$ cat config.mk
export PLATFORM = ihp-sg13g2
export DESIGN_NAME = down_count_timer
export DESIGN_NICKNAME = d
export VERILOG_FILES = /design/src/rtl/down_count_timer.sv
export SDC_FILE = /design/constraint.sdc
export NUM_CORES = 1
export LEC_CHECK = 0
export CORE_AREA = 24 24 87 90
export DETAILED_ROUTE_END_ITERATION = 10
export DIE_AREA = 0 0 111 114
export DONT_BUFFER_PORTS = 1
export SYNTH_ARGS = -nofsm -noshare
export SYNTH_HDL_FRONTEND = slang
export SYNTH_SLANG_ARGS = --single-unit
$ cat constraint.sdc
create_clock -name clk -period 1.1 [get_ports clk]
set_input_delay 0.055 -clock clk [delete_from_list [all_inputs] [get_ports clk]]
set_output_delay 0.055 -clock clk [all_outputs]
set_load 0.01 [all_outputs]
$ cat src/rtl/down_count_timer.sv
// down_count_timer: loadable down-counter / timeout and period generator.
// Loads a terminal value, decrements once per enabled tick while running, and
// emits a one-cycle terminal-count pulse (tc) when the count expires.
// Supports one-shot and auto-reload modes.
// Optional feature macro: DOWN_PRESCALE_EN. When it is defined, a prescaler
// makes only every PRESCALE-th en-high cycle a decrement opportunity.
module down_count_timer #(
    parameter int WIDTH    = 5,
    parameter int PRESCALE = 4
) (
    input  logic             clk,
    input  logic             clr,
    input  logic             load,
    input  logic [WIDTH-1:0] load_val,
    input  logic             en,
    input  logic             auto_rl,
    output logic [WIDTH-1:0] q,
    output logic             tc,
    output logic             busy
);

    typedef enum logic [0:0] {
        IDLE = 1'b0,
        RUN  = 1'b1
    } state_t;

    state_t           state_r, state_s;
    logic [WIDTH-1:0] q_r, q_s;
    logic [WIDTH-1:0] reload_r, reload_s;
    logic             tc_r, tc_s;
    logic             busy_r;
    logic             tick_s;

`ifdef DOWN_PRESCALE_EN
    localparam int PW = (PRESCALE > 1) ? $clog2(PRESCALE) : 1;
    localparam logic [PW-1:0] PRESC_MAX = PW'(PRESCALE - 1);

    logic [PW-1:0] presc_r, presc_s;

    // A tick happens only on the en-high cycle where the prescaler is at its last value.
    always_comb begin
        tick_s = (state_r == RUN) && en && (presc_r == PRESC_MAX);
    end

    // Prescaler next value: clear on load or on leaving RUN, count en-high cycles in RUN.
    always_comb begin
        presc_s = presc_r;
        if (load) begin
            presc_s = {PW{1'b0}};
        end else if ((state_r == RUN) && en) begin
            if (presc_r == PRESC_MAX) begin
                presc_s = {PW{1'b0}};
            end else begin
                presc_s = presc_r + PW'(1);
            end
        end else begin
            presc_s = presc_r;
        end
        if (state_s == IDLE) begin
            presc_s = {PW{1'b0}};
        end else begin
            presc_s = presc_s;
        end
    end

    // Prescaler register, cleared by clr.
    always_ff @(posedge clk) begin
        if (clr) begin
            presc_r <= {PW{1'b0}};
        end else begin
            presc_r <= presc_s;
        end
    end
`else
    // Without the prescaler every en-high cycle in RUN is a decrement opportunity.
    always_comb begin
        tick_s = (state_r == RUN) && en;
    end
`endif

    // Next-state, next-count and terminal-count logic; load beats a tick.
    always_comb begin
        state_s  = state_r;
        q_s      = q_r;
        reload_s = reload_r;
        tc_s     = 1'b0;
        if (load) begin
            q_s      = load_val;
            reload_s = load_val;
            if (load_val != {WIDTH{1'b0}}) begin
                state_s = RUN;
            end else begin
                state_s = IDLE;
            end
        end else begin
            case (state_r)
                RUN: begin
                    if (tick_s) begin
                        if (q_r > WIDTH'(1)) begin
                            q_s = q_r - WIDTH'(1);
                        end else begin
                            // Expiry: q==1 (q==0 cannot occur in RUN but is treated alike).
                            tc_s = 1'b1;
                            if (auto_rl) begin
                                q_s = reload_r;
                            end else begin
                                q_s     = {WIDTH{1'b0}};
                                state_s = IDLE;
                            end
                        end
                    end else begin
                        q_s = q_r;
                    end
                end
                IDLE: begin
                    q_s = q_r;
                end
                default: begin
                    q_s     = {WIDTH{1'b0}};
                    state_s = IDLE;
                end
            endcase
        end
    end

    // State and output registers; clr clears everything and aborts a run silently.
    always_ff @(posedge clk) begin
        if (clr) begin
            state_r  <= IDLE;
            q_r      <= {WIDTH{1'b0}};
            reload_r <= {WIDTH{1'b0}};
            tc_r     <= 1'b0;
            busy_r   <= 1'b0;
        end else begin
            state_r  <= state_s;
            q_r      <= q_s;
            reload_r <= reload_s;
            tc_r     <= tc_s;
            busy_r   <= (state_s == RUN);
        end
    end

    assign q    = q_r;
    assign tc   = tc_r;
    assign busy = busy_r;

endmodule

==> results of run 1 <==
stage by stage:
step,hold WS [ns],cell area [um^2],cells,setup WS [ns]
finish,-0.00296,1450,102,0.156
global placement,0.120,1310,91,0.213
floorplan,0.114,1340,90,0.185
detailed placement,0.119,1310,91,0.170
global route,0.00146,1450,102,0.0254
CTS,0.00300,1400,98,0.144
layer usage:
metal   vias up  wire length (um)
Metal1      327                 -
Metal3       28              1090
Metal4        0               184
Metal5        -                 0
Metal2      279              1280
final cells by class:
cell class                 count  area [um^2]  area share [%]
inverter                       4         21.8            1.51
clock buffer                   3         27.2            1.88
multi-input combinational     58          573            39.6
tie                           12         87.1            6.02
timing repair buffer          13          149            10.3
sequential                    12          588            40.7
critical path, delay by kind of cell (launching register included):
| family | cells | cell delay (ns) |
|---|---|---|
| DFF | 1 | 0.24 |
| AOI/OAI and AO/OA | 2 | 0.25 |
| and+or+nand+nor | 2 | 0.33 |
where the power goes:
group | internal (mW) | total (mW) | switching [mW]
clock network | 0.0547 | 0.143 | 0.0882
registers | 0.616 | 0.635 | 0.0186
logic | 0.0520 | 0.106 | 0.0539
how the worst max path moves through the flow:
stage / end / slack [ns] / cells past startpoint
floorplan: q[3] / 0.19 / 4
global placement: q[3] / 0.21 / 4
detailed placement: q[2] / 0.17 / 4
CTS: q[2] / 0.14 / 4
global route: q[2] / 0.03 / 4
finish: q[3] / 0.16 / 4
placed cells by master, fill, tap and decap left out, types with 3 or more instances in the layout:
cell type | Yosys | final
sg13g2_nor4_1 | 3 | 3
sg13g2_tiehi | 1 | 12
sg13g2_nor3_1 | 7 | 7
sg13g2_nor2b_1 | 8 | 8
sg13g2_buf_1 | 3 | 7
sg13g2_nand2b_1 | 4 | 4
sg13g2_buf_2 | 0 | 3
sg13g2_dlygate4sd3_1 | 0 | 6
sg13g2_dfrbpq_1 | 12 | 12
sg13g2_inv_1 | 4 | 4
sg13g2_or2_1 | 3 | 3
sg13g2_a22oi_1 | 3 | 3
sg13g2_a221oi_1 | 4 | 4
sg13g2_a21oi_1 | 10 | 10
sg13g2_nor2_1 | 7 | 7
state kept, by name, indices dropped and copies added, names as in the netlist:
| signal | cells |
|---|---|
| q | 5 |
| reload_r | 5 |
| busy | 1 |
| tc | 1 |
cell families (layout without fill, tap and decap cells):
kind of cell | Yosys count | after routing | share of synthesized area, %
simple gates | 39 | 39 | 29.4
compound gates | 19 | 19 | 16.2
flops | 12 | 12 | 46.8
buf+inv | 8 | 20 | 7.07
other cells | 1 | 12 | 0.577
==> summary.md, run 1 <==
Counting I/O delays and the setup requirement, the final critical path takes 0.944 ns. Destination of the worst register-to-register timing path: q[3]. The final reports fail on hold timing. The final period utilization was 85.8%.

Initial core utilization: 33.1%. The tools report the buffers inserted during post-CTS setup optimization as 0. The largest individual stage delay along the critical path comes from the cell sg13g2_dfrbpq_1. Entering global routing, the biggest net connects 26 pins.

In this run, post-CTS repair resized a total of 0 instances. The worst hold path terminates at reload_r[3]. During I/O placement, the number of pins put on the boundary was 17. The clock latency of the later-clocked register in the worst-skew pair came out at 0.17 ns. For the well tap count, the log shows 0. After synthesis, the cell types taking the most area are sg13g2_dfrbpq_1 47%, sg13g2_a21oi_1 7.2%, sg13g2_nor2b_1 5.8%.

Setup violations remaining at the end of the flow were counted as 0. The delay contributed by the slowest stage of the critical path works out to 0.24 ns. The post-route netlist has 4.90% of its cells at a drive strength greater than 1. The worst-case register-to-register setup slack was 0.16 ns; the number of levels the H-tree was split into was 1. The via count was 634; the required time of the critical path was 1.14 ns. The tools report the number of buffers inserted for hold repair after clock tree synthesis as 4. The worst hold path passes through 2 cells. The tree is rooted in a sg13g2_buf_2. The number of max-capacitance violations reported was 0.

TritonCTS built the clock tree. Flip-flop cell with the highest count after synthesis: sg13g2_dfrbpq_1. After detailed routing, the average wire length per cell comes to 25.1 um. The tools report the HPWL reported at the end of detailed placement as 1870 um. The worst reg2reg path depth works out to 4. For the max-fanout violation count, the log shows 0. The commonest cells after synthesis are 12 x sg13g2_dfrbpq_1, 10 x sg13g2_a21oi_1, 8 x sg13g2_nor2b_1.

In the synthesized netlist, the number of instances is 79. The run gives 0.00774 ns as the clock tree skew after final layout. The min-delay analysis places its worst path in the category in2reg. The total count of hold-check failures in the final report is 1.

The first TritonRoute pass finished after 4 iterations. The routed via count divided by cell count came out at 6.22. The worst-case IR drop observed on VDD is 2210 uV. The warning count from the yosys run is 1. The number of antenna violations at the first check in global routing was 0; the count of pins over their slew limit was 0.

The run gives 23 as the count of cell types in the netlist. The top cell type by area accounts for 46.8% of the synthesized area. The signal on the critical path passes through nor4_2, and2_2, a22oi_1, a221oi_1. The maximum net fanout on the critical path was 6; the total negative slack was 0 ns. The run gives 12700 um^2 as the total die area. The flip-flop and latch count after synthesis works out to 12.

The sort of element at the start of the critical path is a register. The library cell with the largest summed area after synthesis was sg13g2_dfrbpq_1. The remaining global-route overflow is 0, and the final wirelength is 2560 um. In this run the most used layer during global routing was Metal2.

The run gives 0 as the DRC violations left. From left edge to right edge, the die measures 111 um. The run gives 2.87% as the total global-route track usage.

The startpoint-to-endpoint class of the critical path is reg2reg. Derived from the worst setup path, the maximum achievable clock frequency is 1.06 GHz. Measured against its own limit, the worst slew margin works out to 93.2%.

The startpoint of the worst-slack reg-to-reg timing path is q[1]. The total standard cell area after synthesis is 1260 um^2, and the overall power after layout is 884 uW. The clock input transition at the sequential cells of the worst setup and hold paths is 0.07 ns, and the Metal4 global-route usage is 0%.

The share of the Yosys chip area taken by registers is 46.8%. The run gives 114 as the number of nets at the end of the flow. Global routing used 7.67% of the available Metal2 tracks. For this run, global-route usage on Metal3 was measured as 4.26%. The analysis attributes to cell leakage a power of 151 nW.

The worst-case hold slack was -0.00296 ns. The TritonCTS buffer count came out at 3. The logs give 0.98 ns for the worst endpoint data arrival time and 0.487 for the routability-driven placement congestion ratio.

The detail route stage leaves a number of antenna-violating nets equal to 0. The run gives 38.0% as the post-layout utilization of the core. Clock tree synthesis found a total of 12 sinks. Endpoint kind of the worst setup timing path: a register.

The count of input and output buffers was 0; the number of antenna diodes was 0. From bottom edge to top edge, the die measures 114 um. For the number of global-route vias before repair, the log shows 554. The first global-routing pass estimated 3790 um of wire. The average instance in the mapped netlist occupies 15.9 um^2. Slew at the pin closest to its max-slew limit: 0.171 ns.

The detailed router finished its first iteration with 61 violations. The startpoint of the worst hold path was load. For the fill cell total of the finished layout, the log shows 254.

The tools report the source of the critical timing path as q[1]. Among all cell types in the netlist, the one instantiated most often is sg13g2_dfrbpq_1. After floorplanning, the core was sized to cover 3800 um^2. Layout-stage area growth over the synthesis result: 15.0%. Setup repair after global routing left no endpoint under its margin. For this design the ratio of total power to cell area is 611 nW/um^2.

Row generation in the floorplan step produced 16 rows. The flow ran to the end, but the final reports show violations. The worst-case clock buffer depth is 2.
No activity file was read; power rests on OpenSTA's default activity.
==> run 2: changes to the inputs <==
- CELL_PAD_IN_SITES_DETAIL_PLACEMENT: unset -> 1
- CELL_PAD_IN_SITES_GLOBAL_PLACEMENT: unset -> 1
- PLACE_DENSITY_LB_ADDON: unset -> 0.1
==> summary.md, run 2 (synthesis gave the netlist of run 1 again) <==
For this run, the detailed router's first-pass iteration total came to 4. The TritonCTS buffer count is 3. Global routing finished with a remaining overflow of 0.

The tightest hold path in the finished design has a slack of 0.000522 ns. The critical path goes through nor4_2, and2_2, a22oi_1, a221oi_1. Setup repair after global routing left no endpoint under its margin. For the DRC violations left, the log shows 0. Class of the tightest hold or removal check: in2reg. The slew at the pin closest to its max-slew limit came out at 0.200 ns.

The tools report the number of levels the H-tree was split into as 1. The placed instances occupy a cell area of 1310 um^2. For this configuration, the core starts out at a cell density of 33.1%.

Ratio of cells with drive above 1 in the final layout: 4.95%. The first global-routing pass estimated 4330 um of wire. The maximum frequency from static timing analysis came out at 1.01 GHz. The count of input and output buffers came out at 0. Leaving out fill and tap cells, the most frequent cells in the layout are 12 x sg13g2_dfrbpq_1, 12 x sg13g2_tiehi, 10 x sg13g2_a21oi_1.

The final non-filler cell area came out at 1430 um^2. Worst endpoint data arrival time: 1.03 ns. For the required time of the critical path, the log shows 1.14 ns.

The delay contributed by the slowest stage of the critical path is 0.26 ns, and the peak supply drop is 1990 uV. The logs give 0 for the count of pins over their slew limit and 3.16% for the total global-route track usage. The critical path in this run is classified as reg2reg. The run gives 649 as the number of global-route vias before repair. The worst-case clock buffer depth is 2.

The area growth from synthesis to layout is 13.7%. The clock input transition at the sequential cells of the worst setup and hold paths is 0.08 ns. For the number of setup violations in the final report, the log shows 0. In this run the static leakage power is 145 nW. The tools report the floorplan core area as 3800 um^2.

For the number of antenna diodes, the log shows 0. Max-cap violations in this run came to 0. Across the placement rows, the number of tap cells is 0.

In the global route stage, Metal2 resource usage came out at 8.41%. The total negative slack is 0 ns. The final period utilization was 90.2%. For this design the ratio of total power to cell area is 622 nW/um^2. TritonCTS built the clock tree. The die is 114 um tall. The worst setup path is launched from a register.

The routed via count divided by cell count was 6.01. The count of nets left with antenna violations once routing finished came out at 0. Routability-driven placement finished with a final weighted congestion of 0.482. The run gives 28 as the count of routing violations after the opening detailed-route iteration.

Wires add up to 2760 um. The floorplan has 16 rows. The worst pin sits at a relative slew slack of 92.0%.

Entering global routing, the biggest net connects 26 pins. The global-route track usage on Metal3 is 4.75%, and the number of top-level pins is 17. The maximum net fanout on the critical path is 5. Dividing the detail-routed wire length by the instance count gives 27.3 um.

The tools report the Metal4 global-route usage as 0%. The flow ran to the end, and the final reports show no timing, DRC or antenna violations. The shortest clock period the worst path allows after layout was 0.992 ns; the clock latency of the later-clocked register in the worst-skew pair was 0.17 ns. After global routing, the most crowded layer is Metal2. For the number of antenna violations at the first check in global routing, the log shows 0. The width of the die works out to 111 um. The worst setup path is captured at a register.

The slowest cell on the critical path was sg13g2_dfrbpq_1. For this run, the post-layout net count is 113. The root buffer cell chosen for the clock tree is sg13g2_buf_2.

The run gives 0 as the max-fanout violation count. Across all register-to-register paths, the minimum setup slack is 0.11 ns. The clock arrives with 0.00485 ns of skew. For the total count of hold-check failures in the final report, the log shows 0. The clock net in this run drives a total of 12 sinks.

Once detailed placement completed, the half-perimeter wirelength came to 2050 um. The via count came out at 607. The floorplan step defined a die boundary enclosing 12700 um^2.
==> run 2: worst paths after layout <==
kind	depth (start not counted)	endpoint	from
min reg2reg	3	reload_r[2]	reload_r[2]
min	2	reload_r[3]	load
max	4	q[3]	q[4]
max reg2reg	4	q[3]	q[4]
==> run 2: area by class of cell <==
| cell class | count | area [um^2] |
|---|---|---|
| clock buffers | 3 | 27.2 |
| fillers | 281 | 2370 |
| multi-input cells | 58 | 573 |
| repair buffers | 12 | 132 |
| flip-flops and latches | 12 | 588 |
| inverters | 4 | 21.8 |
| tie cells | 12 | 87.1 |
==> run 2: per-stage QoR <==
stage | setup slack, ns | power, mW | utilization, % | cells
final | 0.108 | 0.889 | 37.6 | 101
after global routing | 0.0371 | 0.929 | 37.6 | 101
after CTS | 0.0994 | 0.898 | 37.2 | 99
after detailed placement | 0.128 | 0.737 | 34.4 | 91
after global placement | 0.156 | 0.736 | 34.4 | 91
after floorplan | 0.185 | 0.722 | - | 90
==> run 2: routing by layer <==
layer	part of all wire [%]	wire [um]
Metal4	1.2	34
Metal5	0	0
Metal3	42	1150
Metal2	57	1570
==> run 2: power breakdown <==
part           internal [mW]  total, mW  switching [mW]
Clock                 0.0549      0.148          0.0932
Combinational         0.0506      0.109          0.0586
Sequential             0.615      0.632          0.0164
Total                  0.721      0.889           0.168
==> run 2: critical path, delay by kind of cell, from the launching register on <==
family,cells,cell delay [ns]
AOI/OAI and AO/OA,2,0.25
DFF,1,0.26
and+or+nand+nor,2,0.35
==> run 2: repair_timing <==
| item | 4_1_cts | 5_1_grt |
|---|---|---|
| hold buffers | 5 | 0 |
| resized for setup | 0 | 0 |
| setup buffers | 0 | 0 |
| hold endpoints to repair | 12 | 0 |
==> run 3: changes to the inputs <==
- HOLD_SLACK_MARGIN: unset -> 0.03
==> summary.md, run 3 (synthesis gave the netlist of run 1 again) <==
For the clock latency of the later-clocked register in the worst-skew pair, the log shows 0.17 ns. Summed over all cells, the static leakage comes to 140 nW. Summing internal, switching and leakage power gives 904 uW.

The tool flagged a number of max-cap violations equal to 0. For the number of setup violations in the final report, the log shows 0. In this run the power density over the cells is 592 nW/um^2. On the final layout, the worst hold slack is 0.0431 ns. The detail route stage leaves a number of antenna-violating nets equal to 0.

In this run, post-CTS hold repair placed 11 buffers. The library cells used most frequently in the layout, excluding fill and tap cells, are 12 x sg13g2_dfrbpq_1, 12 x sg13g2_tiehi, 11 x sg13g2_dlygate4sd3_1. The global-route wire length before repair is 4660 um. The run finished with clean final reports. Buffers inserted during clock tree synthesis total 3.

The final wirelength was 3000 um. For the worst setup path, the data required time is 1.15 ns. The number of antenna diodes in the final layout is 0.

The logs give 0 for the count of pins over their slew limit and 119 for the number of nets at the end of the flow. The maximum net fanout on the critical path came out at 19. The worst endpoint data arrival time is 1.07 ns, and the die span in y is 114 um. For the number of levels the H-tree was split into, the log shows 1.

The sort of element at the start of the critical path is a primary input. Root buffer selected by CTS: sg13g2_buf_2. The remaining global-route overflow came out at 0. Derived from the worst setup path, the maximum achievable clock frequency is 0.981 GHz.

Layout-stage area growth over the synthesis result: 21.5%. In this run the post-CTS setup repair buffer count came out at 0. The count of buffers added on input and output ports is 0.

Measured against its own limit, the worst slew margin works out to 91.5%. The total count of hold-check failures in the final report came out at 0. Startpoint-to-endpoint class of the critical path: in2reg.

For the cell row count, the log shows 16. The tools report the worst-case register-to-register setup slack as 0.11 ns. The routed via count divided by cell count came out at 5.93. The ratio of cells with drive above 1 in the final layout came out at 4.67%. TritonCTS built the clock tree.

The clock period could shrink to 1.02 ns. Class of the tightest hold or removal check: in2reg. The largest net degree at the start of global routing is 20. The total negative slack is 0 ns, and the clock input transition at the sequential cells of the worst setup and hold paths is 0.07 ns. Setup repair after global routing left no endpoint under its margin. The first detailed-routing pass took 4 iterations. Gates resized during post-CTS repair numbered 0. The run gives 0.128 ns as the pre-CTS worst setup slack. The total global-route track usage is 3.43%, and the count of routing violations after the opening detailed-route iteration is 36. The total die area was 12700 um^2; the final period utilization was 92.7%. The worst-case IR drop observed on VDD is 2980 uV. At the pin with the least slew margin, the transition time is 0.213 ns. Setup slack on the critical path of the routed design comes to 0.0801 ns. The die is 111 um wide. Max-fanout violation count: 0. The number of global-route vias before repair is 676. Dividing the detail-routed wire length by the instance count gives 28.0 um. In the routed design, unresolved DRC markers number 0.

The total clock sinks was 12. Clock tree skew after final layout: 0.00150 ns. The well tap count came out at 0.

In this run the count of I/O pins placed on the die edge is 17. The logs give 276 for the fill cell total of the finished layout and 0.482 for the routability-driven placement congestion ratio. The worst setup path is captured at a register. After floorplanning, the core was sized to cover 3800 um^2. The HPWL reported at the end of detailed placement was 2050 um. Detailed routing inserted a total of 634 vias. The clock passes through at most 2 buffers.

Once the floorplan was initialized, standard cells occupied 33.1% of the core. Number of antenna violations at the first check in global routing: 0.
==> run 3: cell count changes in the layout (fill, tap and decap cells not counted) <==
cell                  before  now
sg13g2_dlygate4sd3_1       5   11
==> run 3: worst paths after layout <==
path	from	endpoint	cells past startpoint
min	load	reload_r[4]	3
min reg2reg	reload_r[2]	reload_r[2]	3
max reg2reg	q[4]	q[3]	4
max	load	reload_r[1]	4
==> run 3: layer usage <==
metal / up-vias / track usage [%] / wire, um
Metal5: - / 0 / 0
Metal4: 0 / 0 / 4
Metal3: 2 / 5.17 / 1260
Metal2: 294 / 9.10 / 1730
Metal1: 338 / - / -
==> run 3: power by group <==
part / internal (mW) / switching, mW / total (mW)
Combinational: 0.0628 / 0.0641 / 0.127
Clock: 0.0548 / 0.0902 / 0.145
Sequential: 0.616 / 0.0167 / 0.632
==> run 3: layout make-up <==
cell class / instances / area [um^2] / share of cell area (%)
Timing Repair Buffer: 18 / 230 / 15.1
Clock buffer: 3 / 27.2 / 1.78
Tie cell: 12 / 87.1 / 5.70
Multi-Input combinational cell: 58 / 573 / 37.5
Sequential cell: 12 / 588 / 38.5
Inverter: 4 / 21.8 / 1.43
==> run 3: through the flow <==
| step | area, um^2 | util [%] | cells |
|---|---|---|---|
| finish | 1530 | 40.2 | 107 |
| global route | 1530 | 40.2 | 107 |
| CTS | 1510 | 39.8 | 105 |
| detailed placement | 1310 | 34.4 | 91 |
| global placement | 1310 | 34.4 | 91 |
| floorplan | 1340 | - | 90 |
==> run 3: critical path, stage by stage <==
cell,delay [ns]
sg13g2_dlygate4sd3_1,0.47
sg13g2_a21oi_1,0.10
sg13g2_dlygate4sd3_1,0.40
sg13g2_nor2_1,0.05
